### config.mk
export PLATFORM = asap7
export DESIGN_NAME = multicycle_ctrl_fsm
export DESIGN_NICKNAME = d
export VERILOG_FILES = /design/src/rtl/rv_ctrl_pkg.sv /design/src/rtl/ctrl_field_decode.sv /design/src/rtl/multicycle_ctrl_fsm.sv
export SDC_FILE = /design/constraint.sdc
export NUM_CORES = 1
export LEC_CHECK = 0
export BUFFER_PORTS_ARGS = -buffer_cell BUFx4_ASAP7_75t_R
export CAP_MARGIN = 40
export CORE_ASPECT_RATIO = 1.2
export CORE_UTILIZATION = 50
export CORNER = BC
export CTS_CLUSTER_DIAMETER = 8
export CTS_CLUSTER_SIZE = 28
export DETAILED_ROUTE_END_ITERATION = 16
export PLACE_DENSITY = 0.85
export SETUP_SLACK_MARGIN = 50.0
export SLEW_MARGIN = 10
export SYNTH_ARGS = -nofsm -noshare
export SYNTH_HDL_FRONTEND = slang
export SYNTH_SLANG_ARGS = --single-unit
### constraint.sdc
# times in ps, capacitances in fF
create_clock -name clk -period 311 [get_ports clk]
set_input_delay 62.2 -clock clk [delete_from_list [all_inputs] [get_ports clk]]
set_output_delay 62.2 -clock clk [all_outputs]
set_load 2 [all_outputs]
### src/rtl/rv_ctrl_pkg.sv
// Shared encodings for the RV32I multi-cycle control unit: opcodes, control-field
// codes, FSM state encoding and the decoded-field bundle.
package rv_ctrl_pkg;

  localparam logic [6:0] OPC_LUI    = 7'b0110111;
  localparam logic [6:0] OPC_AUIPC  = 7'b0010111;
  localparam logic [6:0] OPC_JAL    = 7'b1101111;
  localparam logic [6:0] OPC_JALR   = 7'b1100111;
  localparam logic [6:0] OPC_LOAD   = 7'b0000011;
  localparam logic [6:0] OPC_STORE  = 7'b0100011;
  localparam logic [6:0] OPC_BRANCH = 7'b1100011;
  localparam logic [6:0] OPC_OPIMM  = 7'b0010011;
  localparam logic [6:0] OPC_OP     = 7'b0110011;

  localparam logic [1:0] IMM_I = 2'b00;
  localparam logic [1:0] IMM_S = 2'b01;
  localparam logic [1:0] IMM_B = 2'b10;
  localparam logic [1:0] IMM_J = 2'b11;

  localparam logic [1:0] RES_ALU = 2'b00;
  localparam logic [1:0] RES_MEM = 2'b01;
  localparam logic [1:0] RES_PC4 = 2'b10;

  localparam logic [1:0] ALUOP_ADD    = 2'b00;
  localparam logic [1:0] ALUOP_BRANCH = 2'b01;
  localparam logic [1:0] ALUOP_RI     = 2'b10;
  localparam logic [1:0] ALUOP_JALR   = 2'b11;

  typedef enum logic [2:0] {
    S_FETCH  = 3'd0,
    S_DECODE = 3'd1,
    S_EXEC   = 3'd2,
    S_MEM    = 3'd3,
    S_WB     = 3'd4,
    S_TRAP   = 3'd5
  } state_e;

  // Instruction class, chooses the path through EXEC/MEM/WB.
  typedef enum logic [2:0] {
    K_ALU     = 3'd0,
    K_LOAD    = 3'd1,
    K_STORE   = 3'd2,
    K_BRANCH  = 3'd3,
    K_ILLEGAL = 3'd4
  } kind_e;

  typedef struct packed {
    logic [1:0] imm_src;
    logic [1:0] result_src;
    logic       alu_src;
    logic [1:0] alu_op;
    logic       branch;
    logic       is_lui;
    logic       lui_src;
    logic       is_jalr;
    logic [4:0] lsunit;
  } ctrl_fields_t;

endpackage

### src/rtl/ctrl_field_decode.sv
// Combinational opcode -> control-field map, same encodings as the single-cycle decoder.
// Unknown opcodes produce all-zero fields and the K_ILLEGAL class.
module ctrl_field_decode
  import rv_ctrl_pkg::*;
(
  input  logic [6:0]   opcode,
  input  logic [2:0]   funct3,
  output ctrl_fields_t fields,
  output kind_e        kind
);

  // Field lookup by opcode; defaults first so every path is fully assigned.
  always_comb begin
    fields            = '0;
    fields.imm_src    = IMM_I;
    fields.result_src = RES_ALU;
    fields.alu_op     = ALUOP_ADD;
    kind              = K_ILLEGAL;
    case (opcode)
      OPC_LUI: begin
        kind           = K_ALU;
        fields.alu_src = 1'b1;
        fields.is_lui  = 1'b1;
        fields.lui_src = 1'b1;
      end
      OPC_AUIPC: begin
        kind           = K_ALU;
        fields.alu_src = 1'b1;
        fields.is_lui  = 1'b1;
      end
      OPC_JAL: begin
        kind              = K_ALU;
        fields.imm_src    = IMM_J;
        fields.result_src = RES_PC4;
      end
      OPC_JALR: begin
        kind              = K_ALU;
        fields.result_src = RES_PC4;
        fields.alu_src    = 1'b1;
        fields.alu_op     = ALUOP_JALR;
        fields.is_jalr    = 1'b1;
      end
      OPC_LOAD: begin
        kind              = K_LOAD;
        fields.result_src = RES_MEM;
        fields.alu_src    = 1'b1;
        fields.lsunit     = {1'b1, 1'b0, funct3};
      end
      OPC_STORE: begin
        kind           = K_STORE;
        fields.imm_src = IMM_S;
        fields.alu_src = 1'b1;
        fields.lsunit  = {1'b1, 1'b1, funct3};
      end
      OPC_BRANCH: begin
        kind           = K_BRANCH;
        fields.imm_src = IMM_B;
        fields.alu_op  = ALUOP_BRANCH;
        fields.branch  = 1'b1;
      end
      OPC_OPIMM: begin
        kind           = K_ALU;
        fields.alu_src = 1'b1;
        fields.alu_op  = ALUOP_RI;
      end
      OPC_OP: begin
        kind          = K_ALU;
        fields.alu_op = ALUOP_RI;
      end
      default: ;
    endcase
  end

endmodule

### src/rtl/multicycle_ctrl_fsm.sv
// Multi-cycle RV32I control unit: FETCH/DECODE/EXEC/MEM/WB sequencing with memory
// wait handling, MEM timeout (bus_err) and a retired-instruction counter.
// Optional feature: define ILLEGAL_TRAP_EN to route unknown opcodes through a
// one-cycle TRAP state (illegal pulse); otherwise they retire as NOPs.
// Handshake: an instruction is taken on a cycle where instr_valid && instr_ready;
// instr_ready is high only in FETCH, so instr is ignored at all other times.
module multicycle_ctrl_fsm
  import rv_ctrl_pkg::*;
#(
  parameter int IW          = 32,
  parameter int MEM_TIMEOUT = 15,
  parameter int CNT_W       = 16
) (
  input  logic             clk,
  input  logic             rst_n,
  input  logic             instr_valid,
  output logic             instr_ready,
  input  logic [IW-1:0]    instr,
  input  logic             mem_ready,
  output logic             ir_write,
  output logic             pc_write,
  output logic             regwrite,
  output logic             memwrite,
  output logic             memread,
  output logic [1:0]       imm_src,
  output logic [1:0]       result_src,
  output logic             alu_src,
  output logic [1:0]       alu_op,
  output logic             branch,
  output logic             is_lui,
  output logic             lui_src,
  output logic             is_jalr,
  output logic [4:0]       lsunit,
  output logic             busy,
  output logic             bus_err,
  output logic             illegal,
  output logic [CNT_W-1:0] instret
);

  localparam logic [7:0] TMO_LAST = 8'(MEM_TIMEOUT - 1);

  state_e           state_q, state_d;
  logic [9:0]       ir_q, ir_d;          // {funct3, opcode} is all the control needs
  ctrl_fields_t     fields_q, fields_d;
  kind_e            kind_q, kind_d;
  logic [7:0]       tmo_q, tmo_d;
  logic [CNT_W-1:0] instret_q, instret_d;

  ctrl_fields_t     dec_fields;
  kind_e            dec_kind;

  // Remaining instruction bits belong to the datapath, not to control.
  logic unused_instr;
  assign unused_instr = ^{instr[IW-1:15], instr[11:7]};

  ctrl_field_decode u_dec (
    .opcode (ir_q[6:0]),
    .funct3 (ir_q[9:7]),
    .fields (dec_fields),
    .kind   (dec_kind)
  );

  // State, IR, decoded fields, timeout counter and retire counter.
  always_ff @(posedge clk or negedge rst_n) begin
    if (!rst_n) begin
      state_q   <= S_FETCH;
      ir_q      <= '0;
      fields_q  <= '0;
      kind_q    <= K_ALU;
      tmo_q     <= '0;
      instret_q <= '0;
    end else begin
      state_q   <= state_d;
      ir_q      <= ir_d;
      fields_q  <= fields_d;
      kind_q    <= kind_d;
      tmo_q     <= tmo_d;
      instret_q <= instret_d;
    end
  end

  // Next-state and strobe generation; strobes are functions of the registered state.
  always_comb begin
    state_d     = state_q;
    ir_d        = ir_q;
    fields_d    = fields_q;
    kind_d      = kind_q;
    tmo_d       = tmo_q;
    instret_d   = instret_q;
    instr_ready = 1'b0;
    ir_write    = 1'b0;
    pc_write    = 1'b0;
    regwrite    = 1'b0;
    memwrite    = 1'b0;
    memread     = 1'b0;
    bus_err     = 1'b0;
    illegal     = 1'b0;
    case (state_q)
      S_FETCH: begin
        instr_ready = 1'b1;
        if (instr_valid) begin
          ir_write = 1'b1;
          ir_d     = {instr[14:12], instr[6:0]};
          state_d  = S_DECODE;
        end
      end
      S_DECODE: begin
        fields_d = dec_fields;
        kind_d   = dec_kind;
        state_d  = S_EXEC;
`ifdef ILLEGAL_TRAP_EN
        if (dec_kind == K_ILLEGAL) state_d = S_TRAP;
`endif
      end
      S_EXEC: begin
        case (kind_q)
          K_ALU: state_d = S_WB;
          K_LOAD, K_STORE: begin
            tmo_d   = '0;
            state_d = S_MEM;
          end
          default: begin
            // Branches retire here; unknown opcodes reach this only as NOPs.
            pc_write  = 1'b1;
            instret_d = instret_q + 1'b1;
            state_d   = S_FETCH;
          end
        endcase
      end
      S_MEM: begin
        memread  = (kind_q == K_LOAD);
        memwrite = (kind_q == K_STORE);
        if (mem_ready) begin
          if (kind_q == K_LOAD) begin
            state_d = S_WB;
          end else begin
            pc_write  = 1'b1;
            instret_d = instret_q + 1'b1;
            state_d   = S_FETCH;
          end
        end else if (tmo_q == TMO_LAST) begin
          bus_err = 1'b1;
          state_d = S_FETCH;
        end else begin
          tmo_d = tmo_q + 8'd1;
        end
      end
      S_WB: begin
        regwrite  = 1'b1;
        pc_write  = 1'b1;
        instret_d = instret_q + 1'b1;
        state_d   = S_FETCH;
      end
`ifdef ILLEGAL_TRAP_EN
      S_TRAP: begin
        illegal = 1'b1;
        state_d = S_FETCH;
      end
`endif
      default: state_d = S_FETCH;
    endcase
    // Decoded fields are only meaningful while an instruction is in flight.
    if (state_d == S_FETCH && state_q != S_FETCH) begin
      fields_d = '0;
      kind_d   = K_ALU;
    end
  end

  assign busy       = (state_q != S_FETCH);
  assign instret    = instret_q;
  assign imm_src    = fields_q.imm_src;
  assign result_src = fields_q.result_src;
  assign alu_src    = fields_q.alu_src;
  assign alu_op     = fields_q.alu_op;
  assign branch     = fields_q.branch;
  assign is_lui     = fields_q.is_lui;
  assign lui_src    = fields_q.lui_src;
  assign is_jalr    = fields_q.is_jalr;
  assign lsunit     = fields_q.lsunit;

endmodule

==> impl_metrics.py, run 1 <==
metrics = {
    "run_status": {
        "status": "complete, no violations",
    },
    "worst_setup_path": {
        "cp_cell_sequence": "BUFx3, AND3x1, OR3x1, AND2x4, NOR2x2, BUFx4",
        "crit_start": "state_q[0]",
        "crit_path_start_kind": "flop",
        "slowest_delay_ps": 52,
        "worstPathArrival_ps": 195,
        "path_max_fanout": 4,
        "r2r_start": "kind_q[0]",
        "required_ps": 249,
        "end_kind": "output pin",
        "path_class": "flop to output pin",
        "slowest_stage": "DFFASRHQNx1",
    },
    "pwr": {
        "p_per_area_nw_per_um2": 23300,
        "vdd_drop_max_v": 0.00523,
        "power_mw": 1.24,
        "cellLeakagePower_nw": 27.6,
    },
    "yosys": {
        "syn_inst": 287,
        "synthTopCellsByArea": "DFFASRHQNx1 50%, XNOR2x2 6.8%, INVx1 5.0%, NOR2x1 3.7%, OR4x1 3.6%",
        "synth_cell_types": 32,
        "synth_seq_area_share": 0.497,
        "synth_warnings": 1,
        "syn_area_sq_um": 42.7,
        "avgSynthCellArea_sq_um": 0.149,
        "netlist.area_leader.share": 0.497,
        "synth_top_area_cell": "DFFASRHQNx1",
        "synth_seq_cells": 56,
    },
    "finish": {
        "antennaDiodeCount": 0,
        "area_growth_pct": 25.1,
        "nets": 436,
        "finalInstanceArea_sq_um": 53.5,
        "drive_gt1_frac": 0.309,
        "final_cell_mix": "56 x DFFASRHQNx1, 56 x TIEHIx1, 53 x BUFx4, 48 x INVx1, 18 x XNOR2x2",
    },
    "floorplan": {
        "core_sq_um": 83.6,
        "die_h_microns": 12.1,
        "start_util": 0.511,
        "row_count": 37,
        "dieArea_sq_um": 127,
        "pin_count": 77,
        "fp.dieW_microns": 10.4,
    },
    "clock_tree": {
        "clock_sinks": 56,
        "clock_latency_ps": 44,
        "htree_levels": 2,
        "cts_root_buf": "BUFx2",
        "clockBufferDepth": 2,
        "clk_pin_slew_ps": 36,
        "numCtsBuffers": 5,
        "holdBufCountCts": 0,
        "cts_tree": "done",
    },
    "timing": {
        "worst_pin_slew_ps": 131,
        "fmax_ghz": 3.89,
        "rsz0062_at_grt": "yes",
        "hold_slack_ps": 23.0,
        "final.period_utilization": 0.827,
        "max_slew_margin": 0.590,
        "finalSetupTns_ps": 0,
        "setup_viol": 0,
        "min_period_ps": 257,
        "fin_ws_ps": 53.9,
        "finClkSkew_ps": 5.49,
        "finalHoldViolCount": 0,
        "finalMaxSlewViolations": 0,
    },
    "global_routing": {
        "grt_pass1_vias": 2841,
        "grt_max_degree": 57,
        "grt_pass1_wl_microns": 1250,
        "grt-ovfl-total": 0,
        "track_usage": 0.0742,
    },
    "route": {
        "avgRoutedWirePerCell_microns": 1.60,
        "drt_iter0_drc": 61,
        "firstDrtPassIters": 3,
        "drc": 0,
        "m4_length_microns": 75,
        "m2_length_microns": 267,
        "postRouteAntennaNets": 0,
        "post_drt_via_cell_ratio": 6.33,
        "num_vias": 3007,
        "totalWireLength_microns": 761,
        "m3WireLength_microns": 400,
    },
    "placement": {
        "port_buffers": 53,
        "preCtsSetupSlack_ps": 67.5,
        "dpl.hpwl_microns": 566,
        "gp_congestion": 0.560,
        "placed_cell_area_sq_um": 51.4,
    },
    "run": {
        "cap_violations": 0,
    },
    "hold_path": {
        "hp-class": "input pin to asynchronous set/reset pin",
    },
}
## timing repair
action                                  in CTS  in global routing
endpoints found under the setup margin       3                  4
setup buffers                                8                  5
gates resized for setup                      1                  3
## synth_stat cells
master and number:
OR2x4 3, AO22x1 2, INVx1 49, NOR2x1 18, OR4x1 15, OAI21x1 9
DFFASRHQNx1 56, OA211x2 2, BUFx6f 3, OAI22x1 5, OR4x2 1, AND3x1 12
AND4x1 5, OR3x4 1, BUFx2 13, OR5x1 8, AOI221x1 1, AND2x2 7
TIEHIx1 1, AND4x2 1, NAND2x1 5, AOI21x1 1, OR3x2 2, AO21x1 15
NOR3x1 1, OR3x1 10, XNOR2x2 18, AO32x1 11, OA21x2 7, AO221x2 2
OR2x2 2, TIELOx1 1
## per-stage QoR
step | instances | util
2_1_floorplan | 342 | -
3_3_place_gp | 454 | 0.615
3_5_place_dp | 454 | 0.615
4_1_cts | 470 | 0.633
5_1_grt | 475 | 0.639
6_report | 475 | 0.639
## flip-flops by register name, summed over array words and instances (netlist names)
signal / flops
lsunit: 5
ir_q: 10
instret: 16
tmo_q: 8
is_jalr: 1
result_src: 2
imm_src: 2
branch: 1
lui_src: 1
state_q: 3
alu_op: 2
is_lui: 1
kind_q: 3
alu_src: 1
## worst max-delay path, delay by kind of cell, from the launching register on
family | cells | cell delay [ps]
and+or+nand+nor | 4 | 62
DFF | 1 | 52
buffers and inverters | 2 | 38
## worst paths after layout
| kind | endpoint | slack (ps) | cells after the start |
|---|---|---|---|
| setup / recovery | pc_write | 54 | 6 |
| hold / removal | instret[14] | 23 | 1 |
| setup reg to reg | lsunit[1] | 69 | 7 |
| hold reg to reg | lsunit[1] | 38 | 1 |
| max in group asynchronous | state_q[1] | 245 | 1 |
| min in group clk | ir_q[2] | 32 | 2 |
## kinds of logic (layout without fill, tap and decap cells)
logic type,after synthesis,after routing,synth area share
XOR/XNOR,18,18,0.0676
AO/OA/AOI/OAI,55,55,0.146
other,2,57,0.00205
AND/OR/NAND/NOR,91,91,0.205
buffers and inverters,65,124,0.0826
flip-flops,56,56,0.497
## metal layers
layer / share of wire / global-route usage / vias up
M1: - / - / 1148
M4: 0.099 / 0.0254 / 24
M5: 0.025 / 0.0193 / 0
M6: 0 / 0 / 0
M7: 0 / 0 / -
M2: 0.35 / 0.158 / 1655
M3: 0.53 / 0.159 / 180
## cell type report
| type | instances | area (sq um) |
|---|---|---|
| clock inverters | 1 | 0.0875 |
| clock buffers | 7 | 0.612 |
| fillers | 447 | 30.2 |
| well taps | 74 | 2.16 |
| inverters | 49 | 2.16 |
| flip-flops and latches | 56 | 21.2 |
| tie cells | 57 | 2.49 |
| multi-input cells | 164 | 18.0 |
| repair buffers | 67 | 6.69 |
## power breakdown
group / internal, mW / switching [mW] / total, mW
Combinational: 0.336 / 0.314 / 0.650
Sequential: 0.360 / 0.106 / 0.466
Clock: 0.0431 / 0.0836 / 0.127
Total: 0.739 / 0.504 / 1.24
(Power assumes the default switching activity.)
==> inputs of run 2 (changes only) <==
PLACE_DENSITY = 0.88   (was 0.85)
clock period = 230 ps   (was 311 ps; I/O delays follow)
==> impl_metrics.py, run 2 (synthesis results as in run 1) <==
metrics = {
    "global_routing": {
        "grt_max_degree": 57,
        "grt_pass1_wl_microns": 1440,
        "track_usage": 0.0850,
        "grt_pass1_vias": 3142,
        "grt-ovfl-total": 0,
    },
    "timing": {
        "finalSetupTns_ps": 0,
        "finalMaxSlewViolations": 0,
        "rsz0062_at_grt": "yes",
        "finClkSkew_ps": 5.78,
        "min_period_ps": 229,
        "max_slew_margin": 0.684,
        "setup_viol": 0,
        "fmax_ghz": 4.37,
        "final.period_utilization": 0.994,
        "hold_slack_ps": 13.3,
        "finalHoldViolCount": 0,
        "worst_pin_slew_ps": 101,
    },
    "route": {
        "drt_iter0_drc": 93,
        "post_drt_via_cell_ratio": 6.32,
        "drc": 0,
        "firstDrtPassIters": 4,
        "avgRoutedWirePerCell_microns": 1.74,
        "postRouteAntennaNets": 0,
        "totalWireLength_microns": 909,
        "num_vias": 3299,
    },
    "worst_setup_path": {
        "worstPathArrival_ps": 183,
        "path_max_fanout": 4,
        "path_class": "flop to output pin",
        "end_kind": "output pin",
        "r2r-end": "instret[3]",
        "r2r.worst_path.cells": 7,
        "r2r_start": "state_q[0]",
        "rrSetupSlack_ps": 9,
        "required_ps": 184,
        "crit_path_start_kind": "flop",
    },
    "pwr": {
        "p_seq_frac": 0.295,
        "cellLeakagePower_nw": 35.2,
        "p_comb_frac": 0.610,
        "p_per_area_nw_per_um2": 33800,
        "swShare": 0.387,
        "p_switching_mw": 0.786,
        "p_int_mw": 1.25,
        "vdd_drop_max_v": 0.00883,
        "power.share.clock": 0.095,
    },
    "placement": {
        "port_buffers": 53,
        "dpl.hpwl_microns": 584,
        "gp_congestion": 0.504,
    },
    "finish": {
        "nets": 483,
        "antennaDiodeCount": 0,
        "area_growth_pct": 40.5,
        "final_cell_mix": "56 x DFFASRHQNx1, 56 x TIEHIx1, 48 x BUFx3, 43 x INVx1, 36 x BUFx4",
        "drive_gt1_frac": 0.402,
        "largest_register_ffs": 16,
    },
    "clock_tree": {
        "clock_sinks": 56,
        "clk_pin_slew_ps": 39,
        "htree_levels": 2,
        "clock_latency_ps": 46,
        "cts_tree": "done",
        "cts_root_buf": "BUFx2",
        "numCtsBuffers": 5,
        "clockBufferDepth": 2,
        "holdBufCountCts": 0,
    },
    "run_status": {
        "status": "complete, no violations",
    },
    "floorplan": {
        "pin_count": 77,
        "core_sq_um": 83.6,
        "dieArea_sq_um": 127,
        "fp.dieW_microns": 10.4,
        "die_h_microns": 12.1,
        "start_util": 0.511,
        "row_count": 37,
    },
    "run": {
        "cap_violations": 0,
    },
    "hold_path": {
        "hp-class": "input pin to asynchronous set/reset pin",
    },
}
-- run 2: changes by cell type in the layout (fill, tap and decap cells not counted), moves of 5 or more --
| cell | change |
|---|---|
| BUFx3 | +35 |
| BUFx4 | -17 |
| BUFx4f | +10 |
| BUFx6f | +16 |
| INVx1 | -5 |
-- run 2: power by group through the flow --
| stage | Clock (mW) | Combinational, mW | Sequential, mW |
|---|---|---|---|
| after floorplan | 0 | 0.721 | 0.605 |
| after global routing | 0.206 | 1.28 | 0.608 |
| final | 0.194 | 1.24 | 0.599 |
| after detailed placement | 0 | 0.853 | 0.636 |
| after CTS | 0.196 | 1.12 | 0.599 |
| after global placement | 0 | 0.841 | 0.632 |
-- run 2: critical path: stages (launching register included) --
cell         delay (ps)
DFFASRHQNx1          57
INVx2                14
OR3x1                27
AND2x4               17
NOR2x2                9
BUFx6f               13
-- run 2: area by class of cell --
cell class	count	area, sq um
Fill cell	374	23.6
Sequential cell	56	21.2
Multi-Input combinational cell	166	19.1
Timing Repair Buffer	112	11.8
Tie cell	57	2.49
Inverter	49	2.29
Tap cell	74	2.16
Clock buffer	6	0.598
Clock inverter	2	0.423
-- run 2: stage by stage --
stage	util	setup WS [ps]	power, mW	cells	instance area (sq um)
4_1_cts	0.692	1.43	1.91	505	57.9
3_5_place_dp	0.623	23.5	1.49	460	52.1
2_1_floorplan	-	22.8	1.33	342	45.6
6_report	0.718	1.41	2.03	522	60.0
3_3_place_gp	0.623	25.6	1.47	460	52.1
5_1_grt	0.718	-7.31	2.10	522	60.0
-- run 2: layer usage --
metal / up-vias / wire (microns) / GRT usage
M4: 29 / 84 / 0.0295
M5: 0 / 20 / 0.0170
M7: - / 0 / 0
M1: 1244 / - / -
M6: 0 / 0 / 0
M3: 210 / 521 / 0.199
M2: 1816 / 282 / 0.165
-- run 2: worst max-delay path by stage --
stage	startpoint	end	slack (ps)	cells after the start
6_report	state_q[0]	pc_write	1	5
5_1_grt	state_q[0]	pc_write	-7	5
4_1_cts	state_q[0]	pc_write	1	5
3_3_place_gp	state_q[0]	imm_src[0]	26	5
2_1_floorplan	state_q[0]	imm_src[0]	23	6
3_5_place_dp	state_q[0]	imm_src[0]	23	5
-- run 2: repair_timing --
action,CTS,global route
resized for setup,39,25
pin swaps,33,13
gates cloned,2,1
hold endpoints to repair,0,0
setup buffers,35,16
endpoints found under the setup margin,58,65
